--- src/rtl/frame_buf_sched.sv ---
// rtl/frame_buf_sched.sv - N-buffer slot scheduler for frame writer/reader
// Writer never owns the slot being scanned; reader always takes the newest complete frame.
module frame_buf_sched #(
   parameter longint unsigned START_ADDR    = 0,
   parameter int              FRAMES_AMOUNT = 3,
   parameter longint unsigned FRAME_SIZE_B  = 1920*1080*2,
   parameter int              ADDR_WIDTH    = 32,
   parameter int              CNT_WIDTH     = 16,
   localparam int             IDX_WIDTH     = $clog2(FRAMES_AMOUNT)
) (
   input  logic                  clk_i,
   input  logic                  rst_i,
   input  logic                  wr_done_stb_i,
   input  logic                  rd_done_stb_i,
   input  logic                  clr_cnt_i,
   output logic [IDX_WIDTH-1:0]  wr_idx_o,
   output logic [IDX_WIDTH-1:0]  rd_idx_o,
   output logic [ADDR_WIDTH-1:0] wr_base_addr_o,
   output logic [ADDR_WIDTH-1:0] rd_base_addr_o,
   output logic                  rd_frame_valid_o,
   output logic                  new_frame_o,
   output logic [CNT_WIDTH-1:0]  dropped_cnt_o,
   output logic [CNT_WIDTH-1:0]  repeated_cnt_o
);

   generate
      if (FRAMES_AMOUNT < 3) begin : g_frames_check
         $error("frame_buf_sched: FRAMES_AMOUNT must be >= 3");
      end
   endgenerate

   localparam logic [IDX_WIDTH-1:0]  LAST_IDX    = IDX_WIDTH'(FRAMES_AMOUNT - 1);
   localparam logic [ADDR_WIDTH-1:0] START_A     = ADDR_WIDTH'(START_ADDR);
   localparam logic [ADDR_WIDTH-1:0] FRAME_A     = ADDR_WIDTH'(FRAME_SIZE_B);
   localparam logic [ADDR_WIDTH-1:0] RD_RST_ADDR = START_A + ADDR_WIDTH'(LAST_IDX) * FRAME_A;
   localparam logic [CNT_WIDTH-1:0]  CNT_MAX     = '1;

   logic [IDX_WIDTH-1:0]  wr_idx_q, wr_idx_d;
   logic [IDX_WIDTH-1:0]  rd_idx_q, rd_idx_d;
   logic [IDX_WIDTH-1:0]  ready_idx_q, ready_idx_d;
   logic                  ready_valid_q, ready_valid_d;
   logic                  rd_frame_valid_q, rd_frame_valid_d;
   logic                  new_frame_q, new_frame_d;
   logic [CNT_WIDTH-1:0]  dropped_cnt_q, dropped_cnt_d;
   logic [CNT_WIDTH-1:0]  repeated_cnt_q, repeated_cnt_d;
   logic [ADDR_WIDTH-1:0] wr_base_q, wr_base_d;
   logic [ADDR_WIDTH-1:0] rd_base_q, rd_base_d;
   logic [IDX_WIDTH-1:0]  rr_next;
   logic                  drop_inc;
   logic                  rep_inc;

   function automatic logic [IDX_WIDTH-1:0] next_idx(input logic [IDX_WIDTH-1:0] i);
      return (i == LAST_IDX) ? '0 : i + IDX_WIDTH'(1);
   endfunction

   always_comb begin
      wr_idx_d         = wr_idx_q;
      rd_idx_d         = rd_idx_q;
      ready_idx_d      = ready_idx_q;
      ready_valid_d    = ready_valid_q;
      rd_frame_valid_d = rd_frame_valid_q;
      new_frame_d      = 1'b0;
      drop_inc         = 1'b0;
      rep_inc          = 1'b0;

      // Round-robin successor that skips the slot currently being scanned.
      rr_next = next_idx(wr_idx_q);
      if (rr_next == rd_idx_q) begin
         rr_next = next_idx(rr_next);
      end

      case ({wr_done_stb_i, rd_done_stb_i})
         2'b11: begin
            rd_idx_d         = wr_idx_q;
            ready_valid_d    = 1'b0;
            rd_frame_valid_d = 1'b1;
            new_frame_d      = 1'b1;
            if (ready_valid_q) begin
               wr_idx_d = ready_idx_q;
               drop_inc = 1'b1;
            end else begin
               wr_idx_d = rd_idx_q;
            end
         end
         2'b10: begin
            if (ready_valid_q) begin
               wr_idx_d = ready_idx_q;
               drop_inc = 1'b1;
            end else begin
               wr_idx_d = rr_next;
            end
            ready_idx_d   = wr_idx_q;
            ready_valid_d = 1'b1;
         end
         2'b01: begin
            if (ready_valid_q) begin
               rd_idx_d         = ready_idx_q;
               ready_valid_d    = 1'b0;
               rd_frame_valid_d = 1'b1;
               new_frame_d      = 1'b1;
            end else if (rd_frame_valid_q) begin
               rep_inc = 1'b1;
            end
         end
         default: ;
      endcase

      // Clear beats a coincident increment; counters stick at all-ones.
      dropped_cnt_d  = dropped_cnt_q;
      repeated_cnt_d = repeated_cnt_q;
      if (clr_cnt_i) begin
         dropped_cnt_d  = '0;
         repeated_cnt_d = '0;
      end else begin
         if (drop_inc && dropped_cnt_q != CNT_MAX) dropped_cnt_d = dropped_cnt_q + CNT_WIDTH'(1);
         if (rep_inc && repeated_cnt_q != CNT_MAX) repeated_cnt_d = repeated_cnt_q + CNT_WIDTH'(1);
      end

      wr_base_d = START_A + ADDR_WIDTH'(wr_idx_d) * FRAME_A;
      rd_base_d = START_A + ADDR_WIDTH'(rd_idx_d) * FRAME_A;
   end

   always_ff @(posedge clk_i) begin
      if (rst_i) begin
         wr_idx_q         <= '0;
         rd_idx_q         <= LAST_IDX;
         ready_idx_q      <= '0;
         ready_valid_q    <= 1'b0;
         rd_frame_valid_q <= 1'b0;
         new_frame_q      <= 1'b0;
         dropped_cnt_q    <= '0;
         repeated_cnt_q   <= '0;
         wr_base_q        <= START_A;
         rd_base_q        <= RD_RST_ADDR;
      end else begin
         wr_idx_q         <= wr_idx_d;
         rd_idx_q         <= rd_idx_d;
         ready_idx_q      <= ready_idx_d;
         ready_valid_q    <= ready_valid_d;
         rd_frame_valid_q <= rd_frame_valid_d;
         new_frame_q      <= new_frame_d;
         dropped_cnt_q    <= dropped_cnt_d;
         repeated_cnt_q   <= repeated_cnt_d;
         wr_base_q        <= wr_base_d;
         rd_base_q        <= rd_base_d;
      end
   end

   assign wr_idx_o         = wr_idx_q;
   assign rd_idx_o         = rd_idx_q;
   assign wr_base_addr_o   = wr_base_q;
   assign rd_base_addr_o   = rd_base_q;
   assign rd_frame_valid_o = rd_frame_valid_q;
   assign new_frame_o      = new_frame_q;
   assign dropped_cnt_o    = dropped_cnt_q;
   assign repeated_cnt_o   = repeated_cnt_q;

endmodule

--- config.mk ---
export PLATFORM = asap7
export DESIGN_NAME = frame_buf_sched
export DESIGN_NICKNAME = d
export VERILOG_FILES = /design/src/rtl/frame_buf_sched.sv
export SDC_FILE = /design/constraint.sdc
export NUM_CORES = 1
export LEC_CHECK = 0
export BUFFER_PORTS_ARGS = -buffer_cell BUFx2_ASAP7_75t_R
export CAP_MARGIN = 10
export CORE_MARGIN = 1
export CORE_UTILIZATION = 47
export CORNER = BC
export DETAILED_ROUTE_END_ITERATION = 16
export PLACE_DENSITY = 0.77
export SYNTH_ARGS = -nofsm -noshare
export SYNTH_HDL_FRONTEND = slang
export SYNTH_SLANG_ARGS = --single-unit
--- constraint.sdc ---
# times in ps, capacitances in fF
create_clock -name clk_i -period 225 [get_ports clk_i]
set_input_delay 45 -clock clk_i [delete_from_list [all_inputs] [get_ports clk_i]]
set_output_delay 45 -clock clk_i [all_outputs]
set_load 0.5 [all_outputs]
==> results of run 1 <==
Yosys cell counts (6+ instances only):
library cell   n
AND2x2        15
AND3x1        12
AO21x1         6
BUFx2         61
DFFHQNx1      49
INVx1         54
NAND2x1       10
NOR2x1         7
OA211x2       13
OAI21x1       15
OR2x2         12
OR3x1         17
OR4x1         12
XNOR2x2        8
registers in the layout (all words and copies together) (netlist names):
register / cells
dropped_cnt_o: 16
new_frame_o: 1
rd_base_addr_o: 5
rd_frame_valid_o: 1
rd_idx_o: 1
ready_idx_q: 2
ready_valid_q: 1
repeated_cnt_o: 16
wr_base_addr_o: 5
wr_idx_o: 1
metal layers:
metal / track usage, % / vias up / wire (um)
M1: - / 1076 / -
M2: 14.3 / 1254 / 252
M3: 11.8 / 163 / 289
M4: 2.78 / 66 / 67
M5: 3.09 / 0 / 41
M6: 0 / 0 / 0
M7: 0 / - / 0
path summary, 6_finish.rpt:
check | from | slack, ps | cells past startpoint | end
max | repeated_cnt_o[3]$_SDFFE_PP0P_ | 11 | 5 | repeated_cnt_o[14]$_SDFFE_PP0P_
min | rd_done_stb_i | 18 | 2 | ready_valid_q$_SDFFE_PP0P_
max reg2reg | repeated_cnt_o[3]$_SDFFE_PP0P_ | 11 | 5 | repeated_cnt_o[14]$_SDFFE_PP0P_
min reg2reg | dropped_cnt_o[15]$_SDFFE_PP0P_ | 41 | 1 | dropped_cnt_o[15]$_SDFFE_PP0P_
through the flow:
stage               util [%]  cell area (um2)
finish                  54.3             43.4
floorplan                  -             39.8
detailed placement      53.5             42.7
CTS                     54.3             43.4
global placement        53.5             42.7
global route            54.3             43.4
report_power, final:
part / internal (W) / total (W) / switching [W]
clock: 0.0000492 / 0.000153 / 0.000103
combinational: 0.0000384 / 0.0000774 / 0.0000390
sequential: 0.000338 / 0.000345 / 0.00000671
total: 0.000426 / 0.000575 / 0.000149
logic make-up (layout without fill, tap and decap cells):
| family | after synthesis | in the layout |
|---|---|---|
| buffers and inverters | 119 | 141 |
| and+or+nand+nor | 97 | 97 |
| AOI/OAI and AO/OA | 49 | 49 |
| DFF | 49 | 49 |
| xor gates and xnor gates | 9 | 9 |
| adders and majority gates | 1 | 1 |
| other | 1 | 40 |
area by class of cell:
type	instances	area, um2	share of cell area, %
timing repair buffer	79	6.01	13.8
inverter	54	2.36	5.45
multi-input combinational	156	16.4	37.8
tap	66	1.92	4.44
clock buffer	7	0.554	1.28
tie	40	1.75	4.03
clock inverter	1	0.0729	0.168
sequential	49	14.3	32.9
worst reg2reg max path: stages, from the launching register on:
cell      delay [ps]
DFFHQNx1          42
OR4x2             40
OR5x1             53
OR4x1             41
NAND2x1           11
AND3x2            21
cell usage in the layout, fill, tap and decap left out, types with 2 or more instances in the layout:
| cell | count |
|---|---|
| OA21x2 | 5 |
| BUFx2 | 72 |
| OR3x1 | 17 |
| AOI21x1 | 3 |
| BUFx3 | 12 |
| OAI21x1 | 15 |
| AND3x1 | 12 |
| AOI22x1 | 2 |
| AO21x1 | 6 |
| DFFHQNx1 | 49 |
| AO22x1 | 2 |
| NOR3x1 | 4 |
| INVx1 | 54 |
| OR2x2 | 12 |
| NOR2x1 | 7 |
| XNOR2x2 | 8 |
| OR4x1 | 12 |
| OA211x2 | 13 |
| NAND2x1 | 10 |
| AND2x2 | 15 |
| TIELOx1 | 40 |
| OR5x1 | 4 |
| OAI22x1 | 2 |
==> flow_summary.ini, run 1 <==
[outcome]
status = completed

[power_and_ir_drop]
power_density_nw_per_um2 = 13300
power.total_w = 0.000575
cellLeakagePower_nw = 26.4
irDropWorstVdd_v = 0.00332

[clock_network]
htree_levels = 2
clkTransAtPathRegs_ps = 31
cts_buffer_depth = 2
cts_sinks = 49
numCtsBuffers = 5
ctsRootBufferMaster = BUFx2
cts_resized = 0
clk_latency_ps = 41
cts-hold-fix-buffers = 0
postCtsSetupBuffers = 0
cts_tree = built

[sta]
setup_violations = 0
slew_violations = 0
fin_ws_ps = 10.7
skew_ps = 3.70
fmax_mhz = 4670
hold_violations = 0
max-slew-margin-rel_pct = 84.5
fin_crit_ps = 214
tightest_slew_ps = 49.7
whs_ps = 17.7
rsz0062_at_grt = no
tns_ps = 0
post-route-period-util_pct = 95.3

[grt]
grt-ovfl-total = 0
grt_max_degree = 25
grt_pass1_vias = 2421
grt_use_total_pct = 6.48
grt_pass1_wl_mm = 1.06

[logic_synthesis]
synth-simple-area-share_pct = 24.1
yosysSeqAreaShare_pct = 37.5
synth_top_flop_cell = DFFHQNx1
yosys_warnings = 1
synth_compound_area_share_pct = 14.9
synth_top_cell_area_share_pct = 37.5
synth_top_area_cell = DFFHQNx1
yosys.area_share.xor_xnor_pct = 3.83
syn_inst = 325
synthAdderAreaFrac_pct = 0.345
syn_area_um2 = 38.1
synthTopCellsByArea = DFFHQNx1 38%, BUFx2 12%, INVx1 6.2%
syn_avg_cell_area_um2 = 0.117
async_flop_share_pct = 0
ys_types = 32
postSynthRegisterBits = 49
synth_comb_area_leader = simple AND/OR/NAND/NOR gates

[floorplanning]
start_util_pct = 47.6
num_io_pins = 107
rows = 33
dieArea_um2 = 121
die_y_um = 11.0
core-area_um2 = 79.9
dieWidth_um = 11.0

[critical_path]
worstPathArrival_ps = 248
crit_chain = OR4x2 -> OR5x1 -> OR4x1 -> NAND2x1 -> AND3x2
worstPathRequired_ps = 258
slowest_delay_ps = 53
endpoint_kind = register
crit_slowest_cell = OR5x1
worstSetupStartpointType = register
cp_max_fo = 8
crit_buf_inv = 0
worst-setup-path-type = reg2reg
critPathTopFamily = simple AND/OR/NAND/NOR gates

[routing]
wire_per_inst_um = 1.44
dr.pass1.iters = 3
via_count = 2559
postRouteAntennaNets = 0
drc = 0
dr.first_iter.drc_count = 64
via_per_inst = 5.66
wl_um = 650

[hold_path]
hold_path.class = in2reg

[run]
max_cap_viol_count = 0

[cells_and_area]
fillerInstances = 469
nets = 390
drive_above_1_share_pct = 37.3
syn2layout_area_growth_pct = 14.0
stdcell_count = 452
antenna_cells = 0

[place]
dpl.hpwl_um = 532
portBuffers = 66
gp_congestion = 0.547
place_ws_ps = 10.7
dpl.cell_count = 444
Note: power is estimated with default switching activity, not from simulation.
==> inputs of run 2 (changes only) <==
--- a/config.mk
+++ b/config.mk
@@ -8,10 +8,10 @@
 export BUFFER_PORTS_ARGS = -buffer_cell BUFx2_ASAP7_75t_R
 export CAP_MARGIN = 10
 export CORE_MARGIN = 1
-export CORE_UTILIZATION = 47
+export CORE_UTILIZATION = 33
 export CORNER = BC
 export DETAILED_ROUTE_END_ITERATION = 16
-export PLACE_DENSITY = 0.77
+export PLACE_DENSITY = 0.59
 export SYNTH_ARGS = -nofsm -noshare
 export SYNTH_HDL_FRONTEND = slang
 export SYNTH_SLANG_ARGS = --single-unit
==> run 2 against run 1 <==
Global-route usage is 1.3 points lower. Clock power is 11% higher. Maximum frequency is 3.0% higher. Highest routed layer unchanged. Clock skew is 1.1 ps lower. Sequential share of layout area is 0.51 points lower. Final cell count is 3.1% higher. Via count is 3.3% higher. Count of clock-buffer cells in the layout stayed put. Largest cell class unchanged. Register-to-register slack better by 6 ps. Wire length is 8.6% higher. Sequential power hardly changed. Design area is 1.6% higher.
==> flow_summary.ini, run 2 (synthesis gave the netlist of run 1 again) <==
[outcome]
status = completed

[sta]
tns_ps = 0
skew_ps = 2.64
fin_crit_ps = 208
fmax_mhz = 4800
setup_violations = 0
slew_violations = 0
hold_violations = 0
post-route-period-util_pct = 92.5
tightest_slew_ps = 52.3
rsz0062_at_grt = no
max-slew-margin-rel_pct = 83.7

[cells_and_area]
drive_above_1_share_pct = 37.6
stdcell_count = 466
nets = 393
syn2layout_area_growth_pct = 15.8
antenna_cells = 0
final_cell_mix = 67 x BUFx2, 54 x INVx1, 49 x DFFHQNx1
final_common_cell = BUFx2

[clock_network]
cts_tree = built
htree_levels = 2
clk_latency_ps = 43
clkTransAtPathRegs_ps = 19
cts-hold-fix-buffers = 0
cts_sinks = 49
ctsRootBufferMaster = BUFx4
cts_buffer_depth = 2
numCtsBuffers = 5
cts_resized = 0
postCtsSetupBuffers = 0

[power_and_ir_drop]
pwr-share-seq_pct = 58.1
cellLeakagePower_nw = 26.9
switching_share_pct = 24.7
irDropWorstVdd_v = 0.00547
pwr-share-clk_pct = 28.7
combPwrFrac_pct = 13.2
power.switching_w = 0.000147
power_density_nw_per_um2 = 13500
intPower_w = 0.000447

[routing]
drc = 0
via_count = 2643
postRouteAntennaNets = 0
wire_per_inst_um = 1.52
dr.pass1.iters = 4
via_per_inst = 5.67
dr.first_iter.drc_count = 51
wl_um = 706

[place]
gp_congestion = 0.523
dpl.hpwl_um = 568
dpl.cell_count = 459
portBuffers = 66

[floorplanning]
num_io_pins = 107
dieWidth_um = 12.7
start_util_pct = 33.8
rows = 39
dieArea_um2 = 162
die_y_um = 12.7
core-area_um2 = 113

[critical_path]
worst-setup-path-type = reg2reg
startpoint = repeated_cnt_o[2]$_SDFFE_PP0P_
crit_end = repeated_cnt_o[14]$_SDFFE_PP0P_
worstPathArrival_ps = 245
r2r_start = repeated_cnt_o[2]$_SDFFE_PP0P_
rrSetupSlack_ps = 17
r2r_end = repeated_cnt_o[14]$_SDFFE_PP0P_
worstPathRequired_ps = 262
cp_max_fo = 8
worstSetupStartpointType = register
reg2reg_depth = 5
endpoint_kind = register

[grt]
grt-ovfl-total = 0
grt_pass1_wl_mm = 1.13
grt_use_total_pct = 5.14
grt_pass1_vias = 2530
grt_max_degree = 16

[hold_path]
hold_path.class = in2reg

[run]
max_cap_viol_count = 0
## run 2: cell types whose count changed in the layout (fill, tap and decap cells not counted), sizes merged
cell  change
BUF       +3
INV       -1
## run 2: worst min-delay path by stage
stage	startpoint	cells after the start	end	slack, ps
final	rd_done_stb_i	2	ready_valid_q$_SDFFE_PP0P_	19
after global routing	rd_done_stb_i	2	ready_valid_q$_SDFFE_PP0P_	17
after CTS	rd_done_stb_i	2	ready_valid_q$_SDFFE_PP0P_	18
after detailed placement	dropped_cnt_o[15]$_SDFFE_PP0P_	1	dropped_cnt_o[15]$_SDFFE_PP0P_	40
after global placement	dropped_cnt_o[15]$_SDFFE_PP0P_	1	dropped_cnt_o[15]$_SDFFE_PP0P_	40
after floorplan	dropped_cnt_o[15]$_SDFFE_PP0P_	1	dropped_cnt_o[15]$_SDFFE_PP0P_	37
## run 2: area by class of cell
type / count / area, um2
multi-input cells: 156 / 16.4
well taps: 78 / 2.27
inverters: 54 / 2.36
fillers: 622 / 68.5
clock buffers: 7 / 0.700
tie cells: 40 / 1.75
flip-flops and latches: 49 / 14.3
repair buffers: 82 / 6.27
## run 2: worst max-delay path: stages, from the launching register on
cell	delay (ps)
DFFHQNx1	45
OR4x2	34
OR5x1	51
OR4x1	39
NAND2x1	11
AND3x2	21
## run 2: per-layer routing
| metal | vias to the layer above | global-route usage, % | wire length, um |
|---|---|---|---|
| M1 | 1081 | - | - |
| M5 | 0 | 1.69 | 32 |
| M7 | - | 0 | 0 |
| M2 | 1334 | 11.6 | 297 |
| M3 | 175 | 9.40 | 301 |
| M6 | 0 | 0 | 0 |
| M4 | 53 | 2.61 | 74 |
## run 2: power groups by stage
stage          clock, W  sequential (W)  combinational [W]
5_1_grt        0.000182        0.000346          0.0000837
3_3_place_gp          0        0.000358          0.0000783
6_report       0.000170        0.000345          0.0000785
3_5_place_dp          0        0.000358          0.0000786
2_1_floorplan         0        0.000357          0.0000754
4_1_cts        0.000174        0.000345          0.0000788
## run 2: stage by stage
step / area, um2 / setup WS [ps] / hold slack [ps] / utilization [%] / total power [W]
finish: 44.1 / 16.9 / 18.9 / 39.1 / 0.000594
global route: 44.1 / 11.0 / 17.0 / 39.1 / 0.000611
CTS: 44.1 / 16.0 / 17.6 / 39.1 / 0.000598
detailed placement: 43.4 / 11.2 / 39.6 / 38.5 / 0.000437
global placement: 43.4 / 15.1 / 39.9 / 38.5 / 0.000437
floorplan: 39.8 / 6.15 / 37.2 / - / 0.000433
==> inputs of run 3 (changes only) <==
--- a/config.mk
+++ b/config.mk
@@ -11,7 +11,7 @@
 export CORE_UTILIZATION = 33
 export CORNER = BC
 export DETAILED_ROUTE_END_ITERATION = 16
-export PLACE_DENSITY = 0.59
+export PLACE_DENSITY = 0.56
 export SYNTH_ARGS = -nofsm -noshare
 export SYNTH_HDL_FRONTEND = slang
 export SYNTH_SLANG_ARGS = --single-unit
==> run 3 against run 2 <==
Total power about the same. Flip-flop and latch count unchanged. Clock skew down 0.26 ps. Count of clock-buffer cells in the layout unchanged. Worst setup slack better by 0.43 ps. Critical path depth unchanged. Global-route usage up 0.18 points. Wire length up 1.8%. First-iteration DRC count up 39%. Maximum frequency up 0.21%. Worst hold slack worse by 1.5 ps. Via count down 0.26%. Highest routed layer unchanged.
==> flow_summary.ini, run 3 (synthesis gave the netlist of run 1 again) <==
[cells_and_area]
antenna_cells = 0
final_cell_mix = 67 x BUFx2, 54 x INVx1, 49 x DFFHQNx1
fillerInstances = 619
syn2layout_area_growth_pct = 15.6
final_common_cell = BUFx2
final_util_pct = 39.1
drive_above_1_share_pct = 37.6
nets = 393

[power_and_ir_drop]
irDropWorstVdd_v = 0.00478
power_density_nw_per_um2 = 13500
cellLeakagePower_nw = 26.8
power.total_w = 0.000594

[sta]
tightest_slew_ps = 49.7
setup_violations = 0
tns_ps = 0
fin_crit_ps = 208
slew_violations = 0
hold_violations = 0
fin_ws_ps = 17.3
rsz0062_at_grt = no
post-route-period-util_pct = 92.3
whs_ps = 17.3
fmax_mhz = 4810
max-slew-margin-rel_pct = 84.5
skew_ps = 2.38

[place]
portBuffers = 66
place_ws_ps = 11.9
dpl.hpwl_um = 572
gp_congestion = 0.516

[routing]
drc = 0
via_per_inst = 5.66
wire_per_inst_um = 1.54
wl_m2_um = 297
dr.pass1.iters = 4
dr.first_iter.drc_count = 71
wl_m4_um = 64
wl_um = 719
via_count = 2636
m3_length_um = 322
postRouteAntennaNets = 0

[critical_path]
reg2reg_depth = 5
endpoint_kind = register
worstPathArrival_ps = 245
startpoint = repeated_cnt_o[2]$_SDFFE_PP0P_
r2r_start = repeated_cnt_o[2]$_SDFFE_PP0P_
r2r_end = repeated_cnt_o[14]$_SDFFE_PP0P_
cp_max_fo = 8
worstPathRequired_ps = 262
worst-setup-path-type = reg2reg
crit_end = repeated_cnt_o[14]$_SDFFE_PP0P_
rrSetupSlack_ps = 17
worstSetupStartpointType = register

[clock_network]
numCtsBuffers = 5
cts_tree = built
postCtsSetupBuffers = 0
cts_resized = 0
cts-hold-fix-buffers = 0
htree_levels = 2
cts_sinks = 49
cts_buffer_depth = 2
clk_latency_ps = 43
ctsRootBufferMaster = BUFx4
clkTransAtPathRegs_ps = 20

[floorplanning]
dieArea_um2 = 162
die_y_um = 12.7
rows = 39
dieWidth_um = 12.7
start_util_pct = 33.8
num_io_pins = 107
core-area_um2 = 113

[grt]
grt_pass1_vias = 2556
grt_use_total_pct = 5.32
grt_max_degree = 17
grt_pass1_wl_mm = 1.16
grt-ovfl-total = 0

[outcome]
status = completed

[run]
max_cap_viol_count = 0

[hold_path]
hold_path.class = in2reg
[run 3: cell types whose count changed in the layout (fill, tap and decap cells not counted)]
cell | previous run | this run
BUFx3 | 15 | 16
BUFx6f | 1 | 0
[run 3: worst min-delay path by stage]
stage,start,end,slack [ps],cells after the start
floorplan,dropped_cnt_o[15]$_SDFFE_PP0P_,dropped_cnt_o[15]$_SDFFE_PP0P_,37,1
global placement,dropped_cnt_o[15]$_SDFFE_PP0P_,dropped_cnt_o[15]$_SDFFE_PP0P_,40,1
detailed placement,dropped_cnt_o[15]$_SDFFE_PP0P_,dropped_cnt_o[15]$_SDFFE_PP0P_,39,1
CTS,rd_done_stb_i,ready_valid_q$_SDFFE_PP0P_,16,2
global route,rd_done_stb_i,ready_valid_q$_SDFFE_PP0P_,16,2
finish,rd_done_stb_i,ready_valid_q$_SDFFE_PP0P_,17,2
[run 3: layout make-up]
| class | count | area, um2 | share of cell area, % |
|---|---|---|---|
| Clock buffer | 7 | 0.700 | 1.59 |
| Sequential cell | 49 | 14.3 | 32.5 |
| Multi-Input combinational cell | 156 | 16.4 | 37.3 |
| Inverter | 54 | 2.36 | 5.37 |
| Timing Repair Buffer | 82 | 6.21 | 14.1 |
| Tie cell | 40 | 1.75 | 3.98 |
| Tap cell | 78 | 2.27 | 5.17 |
[run 3: metal layers]
metal  up-vias  part of all wire [%]  GRT usage, %
M7           -                     0             0
M6           0                     0             0
M5           0                   4.7          1.69
M4          62                   8.9          2.56
M3         157                    45          10.1
M2        1336                    41          11.8
M1        1081                     -             -
[run 3: critical path, cell delays in order, from the launching register on]
cell      delay, ps
DFFHQNx1         45
OR4x2            35
OR5x1            51
OR4x1            39
NAND2x1          11
AND3x2           21
[run 3: power by group]
part / internal (W) / switching (W) / total (W)
clock network: 0.0000701 / 0.000101 / 0.000171
logic: 0.0000386 / 0.0000395 / 0.0000782
registers: 0.000338 / 0.00000696 / 0.000345
[run 3: through the flow]
| stage | instances | cell area [um2] |
|---|---|---|
| after floorplan | 364 | 39.8 |
| after global placement | 459 | 43.3 |
| after detailed placement | 459 | 43.3 |
| after CTS | 466 | 44.0 |
| after global routing | 466 | 44.0 |
| final | 466 | 44.0 |
